$ cat src/rtl/br_pkg.sv
// Shared types for the D-stage branch controller: opcodes, comparator codes, FSM states.
package br_pkg;

    typedef enum logic [2:0] {
        BR_NONE = 3'd0,
        BR_BEQ  = 3'd1,
        BR_BNE  = 3'd2,
        BR_BLEZ = 3'd3,
        BR_BGTZ = 3'd4,
        BR_BLTZ = 3'd5,
        BR_BGEZ = 3'd6
    } br_op_e;

    localparam logic [1:0] CMP_EQ = 2'b00;
    localparam logic [1:0] CMP_GT = 2'b01;
    localparam logic [1:0] CMP_LT = 2'b10;

    typedef enum logic {
        ST_IDLE = 1'b0,
        ST_WAIT = 1'b1
    } br_state_e;

    // Encoding 7 is reserved and treated like BR_NONE.
    function automatic logic is_branch(input logic [2:0] op);
        return (op >= 3'd1) && (op <= 3'd6);
    endfunction

    function automatic logic uses_rt(input logic [2:0] op);
        return (op == BR_BEQ) || (op == BR_BNE);
    endfunction

endpackage

$ cat src/rtl/d_branch_ctrl_if.sv
// D-stage branch bus: decode/forwarding inputs and resolution outputs.
// Statistics signals exist only when BR_STATS_EN is defined.
interface d_branch_ctrl_if;
    logic        d_valid;
    logic [2:0]  d_br_op;
    logic [4:0]  d_rs;
    logic [4:0]  d_rt;
    logic [31:0] rs_rdata;
    logic [31:0] rt_rdata;
    logic [4:0]  e_wreg;
    logic [4:0]  m_wreg;
    logic [1:0]  e_tnew;
    logic [1:0]  m_tnew;
    logic [31:0] e_fdata;
    logic [31:0] m_fdata;
    logic        stall;
    logic        br_taken;
    logic        res_valid;
    logic        res_taken;
    logic        wd_err;
`ifdef BR_STATS_EN
    logic [31:0] stat_taken;
    logic [31:0] stat_ntaken;
`endif

    modport master (
        output d_valid, d_br_op, d_rs, d_rt, rs_rdata, rt_rdata,
               e_wreg, m_wreg, e_tnew, m_tnew, e_fdata, m_fdata,
        input  stall, br_taken, res_valid, res_taken, wd_err
`ifdef BR_STATS_EN
        , stat_taken, stat_ntaken
`endif
    );

    modport slave (
        input  d_valid, d_br_op, d_rs, d_rt, rs_rdata, rt_rdata,
               e_wreg, m_wreg, e_tnew, m_tnew, e_fdata, m_fdata,
        output stall, br_taken, res_valid, res_taken, wd_err
`ifdef BR_STATS_EN
        , stat_taken, stat_ntaken
`endif
    );

endinterface

$ cat src/rtl/br_cmp.sv
// Signed 32-bit comparator: A vs B and A vs 0, each as a 2-bit EQ/GT/LT code.
module br_cmp
    import br_pkg::*;
(
    input  logic [31:0] a,
    input  logic [31:0] b,
    output logic [1:0]  ab_code,
    output logic [1:0]  az_code
);

    always_comb begin
        ab_code = CMP_EQ;
        if ($signed(a) > $signed(b))
            ab_code = CMP_GT;
        else if ($signed(a) < $signed(b))
            ab_code = CMP_LT;

        az_code = CMP_EQ;
        if ($signed(a) > 32'sd0)
            az_code = CMP_GT;
        else if ($signed(a) < 32'sd0)
            az_code = CMP_LT;
    end

endmodule

$ cat src/rtl/d_branch_ctrl.sv
// D-stage branch resolution: operand forwarding, hazard stall, condition decode,
// registered result record and stall watchdog. Optional counters under BR_STATS_EN.
module d_branch_ctrl
    import br_pkg::*;
#(
    parameter int WAIT_MAX = 3
) (
    input  logic            clk,
    input  logic            reset,
    d_branch_ctrl_if.slave  bus
);

    localparam int CW = $clog2(WAIT_MAX + 1);

    br_state_e      state, state_nxt;
    logic [CW-1:0]  wait_cnt, wait_cnt_nxt;
    logic [31:0]    op_a, op_b;
    logic [1:0]     ab_code, az_code;
    logic           is_br, hz_rs, hz_rt, cond, resolve, wd_set;

    // E wins over M; $0 always reads as zero.
    always_comb begin
        op_a = bus.rs_rdata;
        if (bus.d_rs == 5'd0)
            op_a = '0;
        else if (bus.e_wreg == bus.d_rs && bus.e_tnew == 2'd0)
            op_a = bus.e_fdata;
        else if (bus.m_wreg == bus.d_rs && bus.m_tnew == 2'd0)
            op_a = bus.m_fdata;

        op_b = bus.rt_rdata;
        if (bus.d_rt == 5'd0)
            op_b = '0;
        else if (bus.e_wreg == bus.d_rt && bus.e_tnew == 2'd0)
            op_b = bus.e_fdata;
        else if (bus.m_wreg == bus.d_rt && bus.m_tnew == 2'd0)
            op_b = bus.m_fdata;
    end

    always_comb begin
        is_br = is_branch(bus.d_br_op);
        hz_rs = (bus.d_rs != 5'd0) &&
                ((bus.e_wreg == bus.d_rs && bus.e_tnew != 2'd0) ||
                 (bus.m_wreg == bus.d_rs && bus.m_tnew != 2'd0));
        hz_rt = uses_rt(bus.d_br_op) && (bus.d_rt != 5'd0) &&
                ((bus.e_wreg == bus.d_rt && bus.e_tnew != 2'd0) ||
                 (bus.m_wreg == bus.d_rt && bus.m_tnew != 2'd0));
        bus.stall = bus.d_valid && is_br && (hz_rs || hz_rt);
    end

    br_cmp u_cmp (
        .a       (op_a),
        .b       (op_b),
        .ab_code (ab_code),
        .az_code (az_code)
    );

    always_ff @(posedge clk) begin
        if (reset) begin
            state    <= ST_IDLE;
            wait_cnt <= '0;
        end else begin
            state    <= state_nxt;
            wait_cnt <= wait_cnt_nxt;
        end
    end

    // Any cycle without stall (hazard cleared, d_valid dropped, non-branch) returns to IDLE.
    always_comb begin
        state_nxt    = state;
        wait_cnt_nxt = wait_cnt;
        case (state)
            ST_IDLE: begin
                if (bus.stall) begin
                    state_nxt    = ST_WAIT;
                    wait_cnt_nxt = CW'(1);
                end else begin
                    wait_cnt_nxt = '0;
                end
            end
            ST_WAIT: begin
                if (bus.stall) begin
                    if (wait_cnt != CW'(WAIT_MAX))
                        wait_cnt_nxt = wait_cnt + CW'(1);
                end else begin
                    state_nxt    = ST_IDLE;
                    wait_cnt_nxt = '0;
                end
            end
            default: begin
                state_nxt    = ST_IDLE;
                wait_cnt_nxt = '0;
            end
        endcase
    end

    always_comb begin
        case (bus.d_br_op)
            BR_BEQ:  cond = (ab_code == CMP_EQ);
            BR_BNE:  cond = (ab_code != CMP_EQ);
            BR_BLEZ: cond = (az_code != CMP_GT);
            BR_BGTZ: cond = (az_code == CMP_GT);
            BR_BLTZ: cond = (az_code == CMP_LT);
            BR_BGEZ: cond = (az_code != CMP_LT);
            default: cond = 1'b0;
        endcase
        resolve      = bus.d_valid && is_br && !bus.stall;
        bus.br_taken = resolve && cond;
        wd_set       = bus.stall && (wait_cnt_nxt == CW'(WAIT_MAX));
    end

    always_ff @(posedge clk) begin
        if (reset) begin
            bus.res_valid <= 1'b0;
            bus.res_taken <= 1'b0;
            bus.wd_err    <= 1'b0;
        end else begin
            bus.res_valid <= resolve;
            if (resolve)
                bus.res_taken <= bus.br_taken;
            if (wd_set)
                bus.wd_err <= 1'b1;
        end
    end

`ifdef BR_STATS_EN
    always_ff @(posedge clk) begin
        if (reset) begin
            bus.stat_taken  <= '0;
            bus.stat_ntaken <= '0;
        end else if (resolve) begin
            if (bus.br_taken)
                bus.stat_taken  <= bus.stat_taken + 32'd1;
            else
                bus.stat_ntaken <= bus.stat_ntaken + 32'd1;
        end
    end
`endif

endmodule

$ cat src/flat_wrapper.sv
// flat-port wrapper written by rule: the top's interface ports become plain ports
module d_branch_ctrl_flat import br_pkg::*;
#(
    parameter int WAIT_MAX = 3
)
  (clk, reset, bus_d_valid, bus_d_br_op, bus_d_rs, bus_d_rt, bus_rs_rdata, bus_rt_rdata, bus_e_wreg, bus_m_wreg, bus_e_tnew, bus_m_tnew, bus_e_fdata, bus_m_fdata, bus_stall, bus_br_taken, bus_res_valid, bus_res_taken, bus_wd_err);
  d_branch_ctrl_if bus_i ();
  input  logic clk;
  input  logic reset;
  input wire logic [$bits(bus_i.d_valid)-1:0] bus_d_valid;
  input wire logic [$bits(bus_i.d_br_op)-1:0] bus_d_br_op;
  input wire logic [$bits(bus_i.d_rs)-1:0] bus_d_rs;
  input wire logic [$bits(bus_i.d_rt)-1:0] bus_d_rt;
  input wire logic [$bits(bus_i.rs_rdata)-1:0] bus_rs_rdata;
  input wire logic [$bits(bus_i.rt_rdata)-1:0] bus_rt_rdata;
  input wire logic [$bits(bus_i.e_wreg)-1:0] bus_e_wreg;
  input wire logic [$bits(bus_i.m_wreg)-1:0] bus_m_wreg;
  input wire logic [$bits(bus_i.e_tnew)-1:0] bus_e_tnew;
  input wire logic [$bits(bus_i.m_tnew)-1:0] bus_m_tnew;
  input wire logic [$bits(bus_i.e_fdata)-1:0] bus_e_fdata;
  input wire logic [$bits(bus_i.m_fdata)-1:0] bus_m_fdata;
  output wire logic [$bits(bus_i.stall)-1:0] bus_stall;
  output wire logic [$bits(bus_i.br_taken)-1:0] bus_br_taken;
  output wire logic [$bits(bus_i.res_valid)-1:0] bus_res_valid;
  output wire logic [$bits(bus_i.res_taken)-1:0] bus_res_taken;
  output wire logic [$bits(bus_i.wd_err)-1:0] bus_wd_err;
  assign bus_i.d_valid = bus_d_valid;
  assign bus_i.d_br_op = bus_d_br_op;
  assign bus_i.d_rs = bus_d_rs;
  assign bus_i.d_rt = bus_d_rt;
  assign bus_i.rs_rdata = bus_rs_rdata;
  assign bus_i.rt_rdata = bus_rt_rdata;
  assign bus_i.e_wreg = bus_e_wreg;
  assign bus_i.m_wreg = bus_m_wreg;
  assign bus_i.e_tnew = bus_e_tnew;
  assign bus_i.m_tnew = bus_m_tnew;
  assign bus_i.e_fdata = bus_e_fdata;
  assign bus_i.m_fdata = bus_m_fdata;
  assign bus_stall = bus_i.stall;
  assign bus_br_taken = bus_i.br_taken;
  assign bus_res_valid = bus_i.res_valid;
  assign bus_res_taken = bus_i.res_taken;
  assign bus_wd_err = bus_i.wd_err;
  d_branch_ctrl #(.WAIT_MAX(WAIT_MAX)) u_core (.clk(clk), .reset(reset), .bus(bus_i));
endmodule
$ cat config.mk
export PLATFORM = asap7
export DESIGN_NAME = d_branch_ctrl_flat
export DESIGN_NICKNAME = d
export VERILOG_FILES = /design/src/rtl/br_pkg.sv /design/src/rtl/d_branch_ctrl_if.sv /design/src/rtl/br_cmp.sv /design/src/rtl/d_branch_ctrl.sv /design/src/flat_wrapper.sv
export SDC_FILE = /design/constraint.sdc
export NUM_CORES = 1
export LEC_CHECK = 0
export ABC_AREA = 0
export BUFFER_PORTS_ARGS = -buffer_cell BUFx2_ASAP7_75t_R
export CORE_AREA = 1 1 12.4 12.6
export CORNER = TC
export DETAILED_ROUTE_END_ITERATION = 6
export DIE_AREA = 0 0 13.4 13.6
export PLACE_DENSITY = 0.73
export SKIP_LAST_GASP = 1
export SYNTH_ARGS = -nofsm -noshare
export SYNTH_HDL_FRONTEND = slang
export SYNTH_SLANG_ARGS = --single-unit
$ cat constraint.sdc
# times in ps, capacitances in fF
create_clock -name clk -period 961 [get_ports clk]
set_input_delay 48.05 -clock clk [delete_from_list [all_inputs] [get_ports clk]]
set_output_delay 48.05 -clock clk [all_outputs]
set_load 1 [all_outputs]
-- After elaboration in Yosys (flattened, before gate mapping)
Cells that the tools add are included.
- register bits after elaboration: 6
- bits of input ports: 158
- output and inout port bits: 5
- logic and storage cells: 77
- $add $sub $neg: 1
- magnitude comparators: 6
- equal/unequal tests: 16
- multiplexer cells: 16
- bitwise logic cells: 1
- reductions and logical operators: 32
- operators by type and width (kind ; count):
    $mux W32 ; 6
    $gt A32 B1 Y1 const B ; 1
    $gt A32 B32 Y1 ; 1
    $lt A32 B1 Y1 const B ; 1
    $lt A32 B32 Y1 ; 1
    $eq A5 B5 Y1 ; 4
    $logic_and A1 B1 Y1 ; 17
    $mux W2 ; 6
    $logic_not A5 Y1 ; 2
    $reduce_bool A5 Y1 ; 2
    $eq A3 B3 Y1 const B ; 3
    $eq A3 B2 Y1 const B ; 2
    $logic_not A2 Y1 ; 3
    $pmux W1 S6 ; 1
    $reduce_bool A2 Y1 ; 3
    $eq A2 B2 Y1 const B ; 2
    $logic_or A1 B1 Y1 ; 4
    $ne A2 B2 Y1 const B ; 2
    $pmux W2 S2 ; 1
    $eq A3 B1 Y1 const B ; 1
    $ge A3 B1 Y1 const B ; 1
    $le A3 B3 Y1 const B ; 1
    $add A2 B1 Y2 const B ; 1
    $eq A2 B1 Y1 const B ; 1
    other kinds (4) ; 5

-- Depth between registers and ports, before layout
Gate-level depths: netlist of run 1.
- word-level depth: 11
- depth in mapped cells: 12
- mapped depth without buffers: 10

-- Hierarchy
Synthesis of run 1 repeated with hierarchy kept, for this count alone.
- cells, all modules: 554
- area, all modules: 56.454 sq um
- modules (own cells, without submodules) (module ; instances ; cells each ; area an instance (sq um) ; sequential area each (sq um)):
    d_branch_ctrl ; 1 ; 413 ; 42.063 ; 1.750
    br_cmp ; 1 ; 141 ; 14.390 ; 0.000

-- Worst setup path after synthesis of run 1
OpenSTA, ideal clock, no wires.
- path type: input to output
- from: in bus_d_rt[0]
- to: out bus_br_taken
- arrival time: 399.7 ps
- required time: 913.0 ps
- slack: 513.2 ps
- stages on the path: 12
- path buffers: 2
- path through: BUFx3 > XNOR2x2 > AND3x1 > NAND2x1 > BUFx2 > AO221x1 > OA211x2 > XOR2x2 > AND5x1 > AND4x1 > OR3x1 > AND4x2
- longest elaborated chain between the ends: 11
- elaborated cells between the ends (all ways): 26
- those cells by class: order compare: 2; eq/ne: 2; mux: 6; reduce/logical: 16
- ends and longest elaborated chain (element ; line ; source):
    from (decl) ; flat_wrapper.sv:13 ; input wire logic [$bits(bus_i.d_rt)-1:0] bus_d_rt;
    $eq A5 B5 Y1 ; d_branch_ctrl.sv:36, d_branch_ctrl.sv:47 ;
    $logic_and A1 B1 Y1 ; d_branch_ctrl.sv:36 ; else if (bus.m_wreg == bus.d_rt && bus.m_tnew == 2'd0)
    $mux W32 ; d_branch_ctrl.sv:36 ;
    $mux W32 ; d_branch_ctrl.sv:34 ; else if (bus.e_wreg == bus.d_rt && bus.e_tnew == 2'd0)
    $mux W32 ; d_branch_ctrl.sv:32 ; if (bus.d_rt == 5'd0)
    $lt A32 B32 Y1 ; br_cmp.sv:15 ; else if ($signed(a) < $signed(b))
    $mux W2 ; br_cmp.sv:15 ;
    $mux W2 ; br_cmp.sv:13 ; if ($signed(a) > $signed(b))
    $reduce_bool A2 Y1 or $logic_not A2 Y1 (tied branches) ; d_branch_ctrl.sv:100, d_branch_ctrl.sv:99 ;
    $pmux W1 S6 ; d_branch_ctrl.sv:98 ; case (bus.d_br_op)
    $logic_and A1 B1 Y1 (*) ; d_branch_ctrl.sv:108 ; bus.br_taken = resolve && cond;
    to (decl) ; flat_wrapper.sv:23 ; output wire logic [$bits(bus_i.br_taken)-1:0] bus_br_taken;
Every way passes the cells marked *; elsewhere a longest branch is shown, timed or not.

-- Final worst setup path of run 1
- from: in bus_d_rs[4]
- to: out bus_br_taken
- longest elaborated chain between the ends: 11
- elaborated cells between the ends (all ways): 33
- those cells by class: order compare: 4; eq/ne: 6; mux: 8; reduce/logical: 15
- ends and longest elaborated chain (element ; line ; source):
    from (decl) ; flat_wrapper.sv:12 ; input wire logic [$bits(bus_i.d_rs)-1:0] bus_d_rs;
    $eq A5 B5 Y1 ; d_branch_ctrl.sv:28, d_branch_ctrl.sv:44 ;
    $logic_and A1 B1 Y1 ; d_branch_ctrl.sv:28 ; else if (bus.m_wreg == bus.d_rs && bus.m_tnew == 2'd0)
    $mux W32 ; d_branch_ctrl.sv:28 ;
    $mux W32 ; d_branch_ctrl.sv:26 ; else if (bus.e_wreg == bus.d_rs && bus.e_tnew == 2'd0)
    $mux W32 ; d_branch_ctrl.sv:24 ; if (bus.d_rs == 5'd0)
    $lt A32 B1 Y1 or $lt A32 B32 Y1 (tied branches) ; br_cmp.sv:21, br_cmp.sv:15 ;
    $mux W2, on equally long branches ; br_cmp.sv:21, br_cmp.sv:15 ;
    $mux W2, on equally long branches ; br_cmp.sv:19, br_cmp.sv:13 ;
    $ne A2 B2 Y1 (tied with other cells) ; d_branch_ctrl.sv:104 ; BR_BGEZ: cond = (az_code != CMP_LT);
    $pmux W1 S6 ; d_branch_ctrl.sv:98 ;
    $logic_and A1 B1 Y1 (*) ; d_branch_ctrl.sv:108 ;
Marked as above.

==> out/qor.csv, run 1 <==
stage;metric;value;unit
cts;cts_setup_buffers;0;
timing;finalCriticalPeriod;638.5;ps
critical_path;cp.required;913;ps
global_routing;grt_overflow;0;
yosys;synth_area_per_cell;0.1126;um2
finish;fill_cells;719;
routing;drt-total-wl;1873;um
timing;slew_violations;0;
routing;route.detailed.drc;0;
yosys;netlist.area_leader.share;14.50;%
die;fp.dieH;13.60;um
critical_path;cp_max_fo;34;
placed_design;dp.cells;705;
yosys;ys_warn_count;1;
routing;wl_per_cell;2.645;um
die;die_x;13.40;um
power;power_per_cell_area;1157;mW/mm2
timing;tightestPinTransition;243.3;ps
placed_design;port_buffers;162;
die;start_util;44.57;%
yosys;synth_area;57.31;um2
timing;max-slew-margin-rel;23.96;%
yosys;synthArstFlopShare;0;%
power;vdd_drop_max;0.0003071;V
die;io_pins;163;
cts;cts-htree-levels;1;
critical_path;path_class;in2out;
routing;antenna_left;0;
power;swShare;47.19;%
power;sequentialPowerShare;10.0;%
placed_design;pre_cts_slack;340.0;ps
cts;cts_resized;0;
yosys;ys_ff_latch;6;
critical_path;endpoint_kind;output pin;
timing;rsz0062_at_grt;no;
yosys;yosys.cell_count.top_type;AO221x1;
yosys;synth_top_cell_by_area;AO221x1;
yosys;syn_nets;667;
global_routing;grt_max_degree;66;
timing;finalSetupViolCount;0;
yosys;seq_area_frac_synth;3.053;%
min_path;hp-class;in2reg;
yosys;synthTopCellsByCount;57 x AO221x1, 56 x AND4x1, 53 x INVx1, 42 x BUFx2, 42 x OAI21x1;
timing;hold_viol_final;0;
routing;drt_iter0_drc;262;
routing;routed_via_density;8.821;
yosys;synth_cell_type_count;37;
flow_run;maxCapViolations;0;
cts;clk_latency;45;ps
finish;layout-drive-gt1-share;37.34;%
finish;antenna_cells;0;
placed_design;gp_congestion;0.6162;
timing;holdWs;14.55;ps
power;pwr-share-comb;79.7;%
finish;regArea;1.750;um2
cts;root_buffer;BUFx4;
power;clkPwrFrac;10.3;%
power;switching_power;0.03705;mW
routing;dr.pass1.iters;6;
critical_path;critPathArrivalTime;590;ps
critical_path;cp-start-kind;primary input;
yosys;synth.area.top_cells;AO221x1 15%, AND4x1 10%, AOI22x1 8.6%;
die;die_area;182.2;um2
cts;clkSinkCount;6;
finish;syn_to_final_growth;18.39;%
timing;fmax;1566;MHz
die;rows;42;
routing;via_count;6245;
power;p_leak;50.18;nW
die;coreArea;128.6;um2
cts;cts_buffer_depth;2;
cts;clkTransAtPathRegs;11;ps
timing;layout_setup_ws;322.5;ps
yosys;syn_inst;509;
cts;cts_tree;done;
timing;skew;0.8055;ps
finish;stdcell_count;708;
yosys;synth-main-ff-cell;DFFHQNx1;
timing;fin_crit_sh;66.44;%
global_routing;grt_use_total;11.88;%
global_routing;grt_pass1_vias;5785;
timing;fin_tns_setup;0;ps
finish;finalNetCount;784;
placed_design;place_hpwl;1452;um
cts;cts_made_buffers;3;
global_routing;grt_pass1_wl;2793;um
run_status;status;complete, no violations;
power;p_int;0.04141;mW
finish;multi_input_area;48.52;um2
cts;cts_hold_buffers;0;
logic make-up after synthesis:
logic type	share of synthesized area [%]
xor gates and xnor gates	7.352
and+or+nand+nor	28.03
buffers and inverters	12.29
AOI/OAI and AO/OA	49.27
DFF	3.053
path summary, 6_finish.rpt:
kind,start,endpoint,slack [ps],cells after the start
worst max-delay path,bus_d_rs[4],bus_br_taken,322,13
worst min register to register,u_core.bus.wd_err,u_core.bus.wd_err,53,1
worst max register to register,u_core.wait_cnt[1],u_core.wait_cnt[0],841,3
worst min-delay path,reset,u_core.bus.wd_err,15,2
cell usage in the layout (no fill, tap or decap), types with 4 or more instances in the layout:
master | Yosys | layout
BUFx2 | 42 | 162
AO221x1 | 57 | 57
AND4x1 | 56 | 56
INVx1 | 53 | 53
OAI21x1 | 42 | 42
AND3x1 | 39 | 39
AOI22x1 | 34 | 34
AO21x1 | 24 | 24
AOI221x1 | 20 | 20
NAND3x1 | 16 | 16
OA21x2 | 16 | 16
OR3x1 | 14 | 14
XOR2x2 | 12 | 12
XNOR2x2 | 11 | 11
OA211x2 | 8 | 8
BUFx3 | 11 | 8
NOR2x1 | 6 | 6
DFFHQNx1 | 6 | 6
NAND2x1 | 5 | 5
OR2x2 | 4 | 4
AND5x1 | 4 | 4
AO32x1 | 4 | 4
AND2x2 | 4 | 4
through the flow:
step / total power [mW] / util [%] / area (um2)
global route: 0.08062 / 52.77 / 67.86
finish: 0.07850 / 52.77 / 67.86
CTS: 0.07773 / 52.77 / 67.86
global placement: 0.06889 / 52.53 / 67.55
detailed placement: 0.06969 / 52.53 / 67.55
floorplan: 0.05260 / - / 57.31
cell type report:
class | count | area share, %
multi-input cells | 392 | 71.51
repair buffers | 170 | 18.44
well taps | 84 | 3.610
inverters | 53 | 3.416
flip-flops and latches | 6 | 2.578
clock buffers | 3 | 0.4512
power groups by stage:
stage	sequential [mW]	clock [mW]	combinational [mW]
6_report	0.00785	0.00809	0.0626
3_3_place_gp	0.00803	0	0.0609
2_1_floorplan	0.00803	0	0.0446
5_1_grt	0.00785	0.00827	0.0645
4_1_cts	0.00785	0.00809	0.0618
3_5_place_dp	0.00803	0	0.0617
critical path, stage by stage:
cell     delay [ps]
BUFx2            21
XNOR2x2          79
NAND3x1          82
BUFx3            67
OAI21x1          19
AO221x1          45
NAND3x1          18
AND4x1           31
AND5x1           41
AND4x1           38
OR3x1            23
AND4x2           33
BUFx2            20
registers in the layout, summed over array words and instances (netlist names):
| signal | cells |
|---|---|
| u_core.state | 1 |
| u_core.bus.wd_err | 1 |
| u_core.bus.res_taken | 1 |
| u_core.wait_cnt | 2 |
| u_core.bus.res_valid | 1 |
layer usage:
layer | wire length, um | global-route usage, % | vias to the layer above
M1 | - | - | 2268
M2 | 558 | 24.35 | 3223
M3 | 942 | 26.29 | 648
M4 | 278 | 3.164 | 106
M5 | 93 | 3.265 | 0
M6 | 0 | 0 | 0
M7 | 0 | 0 | -
Power figures use the tool's default switching activity.
==> run 2, diff against run 1 <==
==> constraint.sdc (replaced) <==
# times in ps, capacitances in fF
create_clock -name clk -period 625 [get_ports clk]
set_input_delay 31.25 -clock clk [delete_from_list [all_inputs] [get_ports clk]]
set_output_delay 31.25 -clock clk [all_outputs]
set_load 1 [all_outputs]
==> out/qor.csv, run 2 (same netlist as run 1, synthesis figures left out) <==
stage;metric;value;unit;change
run_status;status;complete, no violations;;unchanged
routing;via_count;6239;;was 6245
timing;finalSetupViolCount;0;;unchanged
finish;layout-drive-gt1-share;38.33;%;was 37.34%
cts;cts_buffer_depth;2;;unchanged
timing;hold_viol_final;0;;unchanged
global_routing;grt_pass1_vias;5896;;was 5785
routing;wl_per_cell;2.586;um;was 2.645 um
power;power;0.1221;mW;was 0.07850 mW
routing;antenna_left;0;;unchanged
die;die_x;13.40;um;unchanged
finish;utilization;53.48;%;was 52.77%
global_routing;grt_pass1_wl;2807;um;was 2793 um
power;p_leak;51.72;nW;was 50.18 nW
min_path;hp-class;in2reg;;unchanged
die;start_util;44.57;%;unchanged
routing;drt_iter0_drc;162;;was 262
timing;fmax;1855;MHz;
placed_design;gp_congestion;0.6507;;was 0.6162
timing;rsz0062_at_grt;no;;unchanged
placed_design;port_buffers;162;;unchanged
cts;clkTransAtPathRegs;11;ps;about the same
timing;finalCriticalPeriod;539.1;ps;
timing;fin_tns_setup;0;ps;unchanged
power;switching_power;0.05704;mW;was 0.03705 mW
finish;finalNetCount;794;;was 784
timing;max-slew-margin-rel;43.99;%;was 23.96%
finish;final_cell_mix;163 x BUFx2, 57 x AO221x1, 56 x AND4x1, 53 x INVx1, 42 x OAI21x1;;was 162 x BUFx2, 57 x AO221x1, 56 x AND4x1, 53 x INVx1, 42 x OAI21x1
die;die_area;182.2;um2;unchanged
routing;drt-total-wl;1857;um;was 1873 um
finish;syn_to_final_growth;19.99;%;was 18.39%
cts;root_buffer;BUFx4;;unchanged
finish;largest_reg_flops;2;;unchanged
finish;fill_cells;709;;was 719
cts;cts_tree;done;;unchanged
critical_path;cp-start-kind;primary input;;unchanged
timing;skew;0.6708;ps;was 0.8055 ps
critical_path;endpoint_kind;output pin;;unchanged
power;clkPwrFrac;10.2;%;was 10.3%
critical_path;cp_max_fo;23;;was 34
timing;fin_crit_sh;86.26;%;
cts;clk_latency;45;ps;about the same
flow_run;maxCapViolations;0;;unchanged
critical_path;cp.required;594;ps;was 913 ps
timing;slew_violations;0;;unchanged
die;fp.dieH;13.60;um;unchanged
power;sequentialPowerShare;9.9;%;was 10.0%
die;io_pins;163;;unchanged
cts;clkSinkCount;6;;unchanged
routing;route.detailed.drc;0;;unchanged
cts;cts_made_buffers;3;;unchanged
critical_path;critPathArrivalTime;508;ps;was 590 ps
timing;tightestPinTransition;179.2;ps;was 243.3 ps
routing;routed_via_density;8.689;;was 8.821
global_routing;grt_overflow;0;;unchanged
placed_design;pre_cts_slack;98.35;ps;was 340.0 ps
finish;antenna_cells;0;;unchanged
power;power_per_cell_area;1776;mW/mm2;was 1157 mW/mm2
finish;mostFrequentLayoutCell;BUFx2;;unchanged
global_routing;grt_use_total;11.84;%;was 11.88%
placed_design;place_hpwl;1478;um;was 1452 um
critical_path;path_class;in2out;;unchanged
timing;layout_setup_ws;85.90;ps;was 322.5 ps
timing;holdWs;13.27;ps;was 14.55 ps
global_routing;grt_max_degree;42;;was 66
die;coreArea;128.6;um2;unchanged
power;pwr-share-comb;80.0;%;was 79.7%
power;swShare;46.71;%;was 47.19%
routing;dr.pass1.iters;4;;was 6
power;vdd_drop_max;0.0004937;V;was 0.0003071 V
die;rows;42;;unchanged
cts;cts-htree-levels;1;;unchanged
finish;regMostFlops;u_core.wait_cnt;;unchanged
critical_path;rrSetupSlack;506;ps;was 841 ps
power;p_int;0.06503;mW;was 0.04141 mW
run 2: cell types whose count changed in the layout (fill, tap and decap cells not counted):
cell	delta
BUFx3	+8
BUFx2	+1
BUFx6f	+1
run 2: power groups by stage:
stage	Clock, mW	Sequential [mW]	Combinational (mW)
floorplan	0	0.0123	0.0685
global placement	0	0.0123	0.0952
detailed placement	0	0.0123	0.0962
CTS	0.0125	0.0121	0.0965
global route	0.0130	0.0121	0.101
finish	0.0124	0.0121	0.0976
run 2: layer usage:
metal / share of wire (%) / up-vias / routed length [um] / GRT usage [%]
M2: 30 / 3163 / 552 / 23.52
M3: 49 / 652 / 916 / 25.67
M5: 6.7 / 0 / 125 / 4.174
M4: 14 / 135 / 263 / 3.845
M7: 0 / - / 0 / 0
M1: - / 2289 / - / -
M6: 0 / 0 / 0 / 0
run 2: stage by stage:
step | cell area, um2 | std cells
after detailed placement | 68.39 | 714
after global routing | 68.77 | 718
final | 68.77 | 718
after global placement | 68.39 | 714
after CTS | 68.77 | 718
after floorplan | 57.31 | 509
run 2: worst paths after layout:
check	depth (start not counted)	end	startpoint
min reg2reg	1	u_core.bus.wd_err	u_core.bus.wd_err
max	14	bus_br_taken	bus_m_tnew[0]
min	3	u_core.bus.wd_err	reset
max reg2reg	3	u_core.wait_cnt[0]	u_core.wait_cnt[1]
run 2: layout make-up:
| class | count | area, um2 | area share, % |
|---|---|---|---|
| Inverter | 53 | 2.318 | 3.371 |
| Clock buffer | 3 | 0.3062 | 0.4452 |
| Tap cell | 84 | 2.449 | 3.562 |
| Timing Repair Buffer | 180 | 13.43 | 19.53 |
| Multi-Input combinational cell | 392 | 48.52 | 70.55 |
| Sequential cell | 6 | 1.750 | 2.544 |
run 2: timing repair:
item                      in CTS  in global routing
hold endpoints to repair       1                  0
resized for setup              0                  0
setup buffers                  0                  0
hold buffers                   1                  0
run 2: critical path, cell delays in order:
cell	delay, ps
BUFx2	16
NOR2x1	16
BUFx3	36
NAND3x1	71
BUFx3	59
OAI21x1	21
AOI221x1	25
OR3x1	22
AND4x1	34
AND5x1	45
AND4x1	39
OR3x1	24
AND4x2	33
BUFx2	20
==> run 3, diff against run 2 <==
--- a/config.mk
+++ b/config.mk
@@ -5,12 +5,11 @@
 export SDC_FILE = /design/constraint.sdc
 export NUM_CORES = 1
 export LEC_CHECK = 0
-export ABC_AREA = 0
 export BUFFER_PORTS_ARGS = -buffer_cell BUFx2_ASAP7_75t_R
-export CORE_AREA = 1 1 12.4 12.6
+export CORE_AREA = 1 1 10.7 14.7
 export CORNER = TC
 export DETAILED_ROUTE_END_ITERATION = 6
-export DIE_AREA = 0 0 13.4 13.6
+export DIE_AREA = 0 0 11.7 15.7
 export PLACE_DENSITY = 0.73
 export SKIP_LAST_GASP = 1
 export SYNTH_ARGS = -nofsm -noshare
==> out/qor.csv, run 3 (same netlist as run 1, synthesis figures left out) <==
stage;metric;value;unit;change
run_status;status;complete, no violations;;unchanged
power;p_leak;52.11;nW;was 51.72 nW
routing;drt_iter0_drc;305;;was 162
placed_design;port_buffers;162;;unchanged
cts;clkSinkCount;6;;unchanged
global_routing;grt_overflow;0;;unchanged
cts;cts_resized;0;;unchanged
cts;clk_latency;45;ps;about the same
critical_path;cp.required;594;ps;about the same
die;fp.dieH;15.70;um;was 13.60 um
die;start_util;43.92;%;was 44.57%
routing;dr.pass1.iters;4;;unchanged
cts;cts_tree;done;;unchanged
critical_path;cp_max_fo;22;;was 23
finish;utilization;53.15;%;was 53.48%
cts;root_buffer;BUFx4;;unchanged
critical_path;rrSetupSlack;506;ps;about the same
die;coreArea;130.5;um2;was 128.6 um2
critical_path;critPathArrivalTime;503;ps;was 508 ps
placed_design;gp_congestion;0.6147;;was 0.6507
routing;route.detailed.drc;0;;unchanged
critical_path;endpoint_kind;output pin;;unchanged
finish;syn_to_final_growth;21.01;%;was 19.99%
timing;finalCriticalPeriod;534.2;ps;was 539.1 ps
global_routing;use_m3;27.31;%;was 25.67%
flow_run;maxCapViolations;0;;unchanged
cts;cts_made_buffers;3;;unchanged
power;power_per_cell_area;1776;mW/mm2;about the same
routing;wl_per_cell;2.655;um;was 2.586 um
global_routing;grt_pass1_wl;2919;um;was 2807 um
timing;max-slew-margin-rel;47.26;%;was 43.99%
finish;mostFrequentLayoutCell;BUFx2;;unchanged
timing;rsz0062_at_grt;no;;unchanged
timing;fin_tns_setup;0;ps;unchanged
die;die_area;183.7;um2;was 182.2 um2
finish;regMostFlops;u_core.wait_cnt;;unchanged
finish;final_cell_mix;163 x BUFx2, 57 x AO221x1, 56 x AND4x1, 53 x INVx1, 42 x OAI21x1;;unchanged
placed_design;place_hpwl;1554;um;was 1478 um
timing;hold_viol_final;0;;unchanged
cts;cts_setup_buffers;0;;unchanged
timing;slew_violations;0;;unchanged
power;vdd_drop_max;0.001008;V;was 0.0004937 V
finish;finalNetCount;794;;unchanged
finish;layout-drive-gt1-share;38.33;%;unchanged
timing;fin_crit_sh;85.48;%;was 86.26%
finish;largest_reg_flops;2;;unchanged
cts;cts_buffer_depth;2;;unchanged
timing;fmax;1872;MHz;was 1855 MHz
die;rows;50;;was 42
routing;antenna_left;0;;unchanged
critical_path;path_class;in2out;;unchanged
global_routing;m2_usage;22.38;%;was 23.52%
cts;cts-htree-levels;1;;unchanged
global_routing;grt_busiest_layer;M3;;unchanged
die;die_x;11.70;um;was 13.40 um
global_routing;m4_usage;3.642;%;was 3.845%
die;io_pins;163;;unchanged
routing;via_count;6290;;was 6239
global_routing;grt_pass1_vias;5997;;was 5896
timing;skew;0.7662;ps;was 0.6708 ps
critical_path;cp-start-kind;primary input;;unchanged
routing;routed_via_density;8.569;;was 8.689
min_path;hp-class;in2reg;;unchanged
finish;fill_cells;751;;was 709
global_routing;grt_max_degree;43;;was 42
cts;clkTransAtPathRegs;11;ps;about the same
global_routing;grt_use_total;12.32;%;was 11.84%
finish;antenna_cells;0;;unchanged
timing;tightestPinTransition;168.8;ps;was 179.2 ps
routing;drt-total-wl;1949;um;was 1857 um
timing;finalSetupViolCount;0;;unchanged
run 3: power breakdown:
group / internal (mW) / leakage [nW] / switching, mW / total [mW]
registers: 0.0120 / 1.32 / 0.000109 / 0.0121
clock network: 0.00854 / 0.358 / 0.00394 / 0.0125
logic: 0.0448 / 50.4 / 0.0538 / 0.0987
total: 0.0653 / 52.1 / 0.0579 / 0.123
run 3: metal layers:
layer / routed length, um / vias up
M7: 0 / -
M6: 0 / 0
M5: 179 / 0
M4: 288 / 167
M3: 982 / 697
M2: 499 / 3138
M1: - / 2288
run 3: worst max-delay path, cell delays in order:
cell	delay, ps
BUFx2	16
NOR2x1	18
BUFx3	39
NAND3x1	63
BUFx3	57
OAI21x1	22
AOI221x1	28
OR3x1	24
AND4x1	35
AND5x1	44
AND4x1	37
OR3x1	23
AND4x2	33
BUFx2	19
run 3: cell type report:
cell class	instances	area, um2	share of cell area (%)
multi-input combinational	392	48.52	69.96
tap	100	2.916	4.204
timing repair buffer	180	13.54	19.53
sequential	6	1.750	2.523
clock buffer	3	0.3062	0.4415
inverter	53	2.318	3.342
run 3: final timing paths:
path              cells past startpoint          startpoint                 end
setup reg to reg                      3  u_core.wait_cnt[1]  u_core.wait_cnt[0]
hold reg to reg                       1   u_core.bus.wd_err   u_core.bus.wd_err
hold / removal                        3               reset   u_core.bus.wd_err
setup / recovery                     14       bus_m_tnew[0]        bus_br_taken
run 3: through the flow:
stage / hold WS (ps) / instances / power, mW / instance area, um2 / setup slack, ps
after floorplan: 25.96 / 509 / 0.08086 / 57.31 / 210.8
after global placement: 44.87 / 730 / 0.1084 / 68.98 / 106.9
after detailed placement: 45.07 / 730 / 0.1094 / 68.98 / 99.51
after CTS: 12.50 / 734 / 0.1220 / 69.36 / 99.11
after global routing: 12.86 / 734 / 0.1269 / 69.36 / 79.15
final: 12.50 / 734 / 0.1232 / 69.36 / 90.75
run 3: what timing repair did:
| item | CTS | global route |
|---|---|---|
| endpoints found under the hold margin | 1 | 0 |
| hold buffers | 1 | 0 |
| setup endpoints to repair | 0 | 0 |
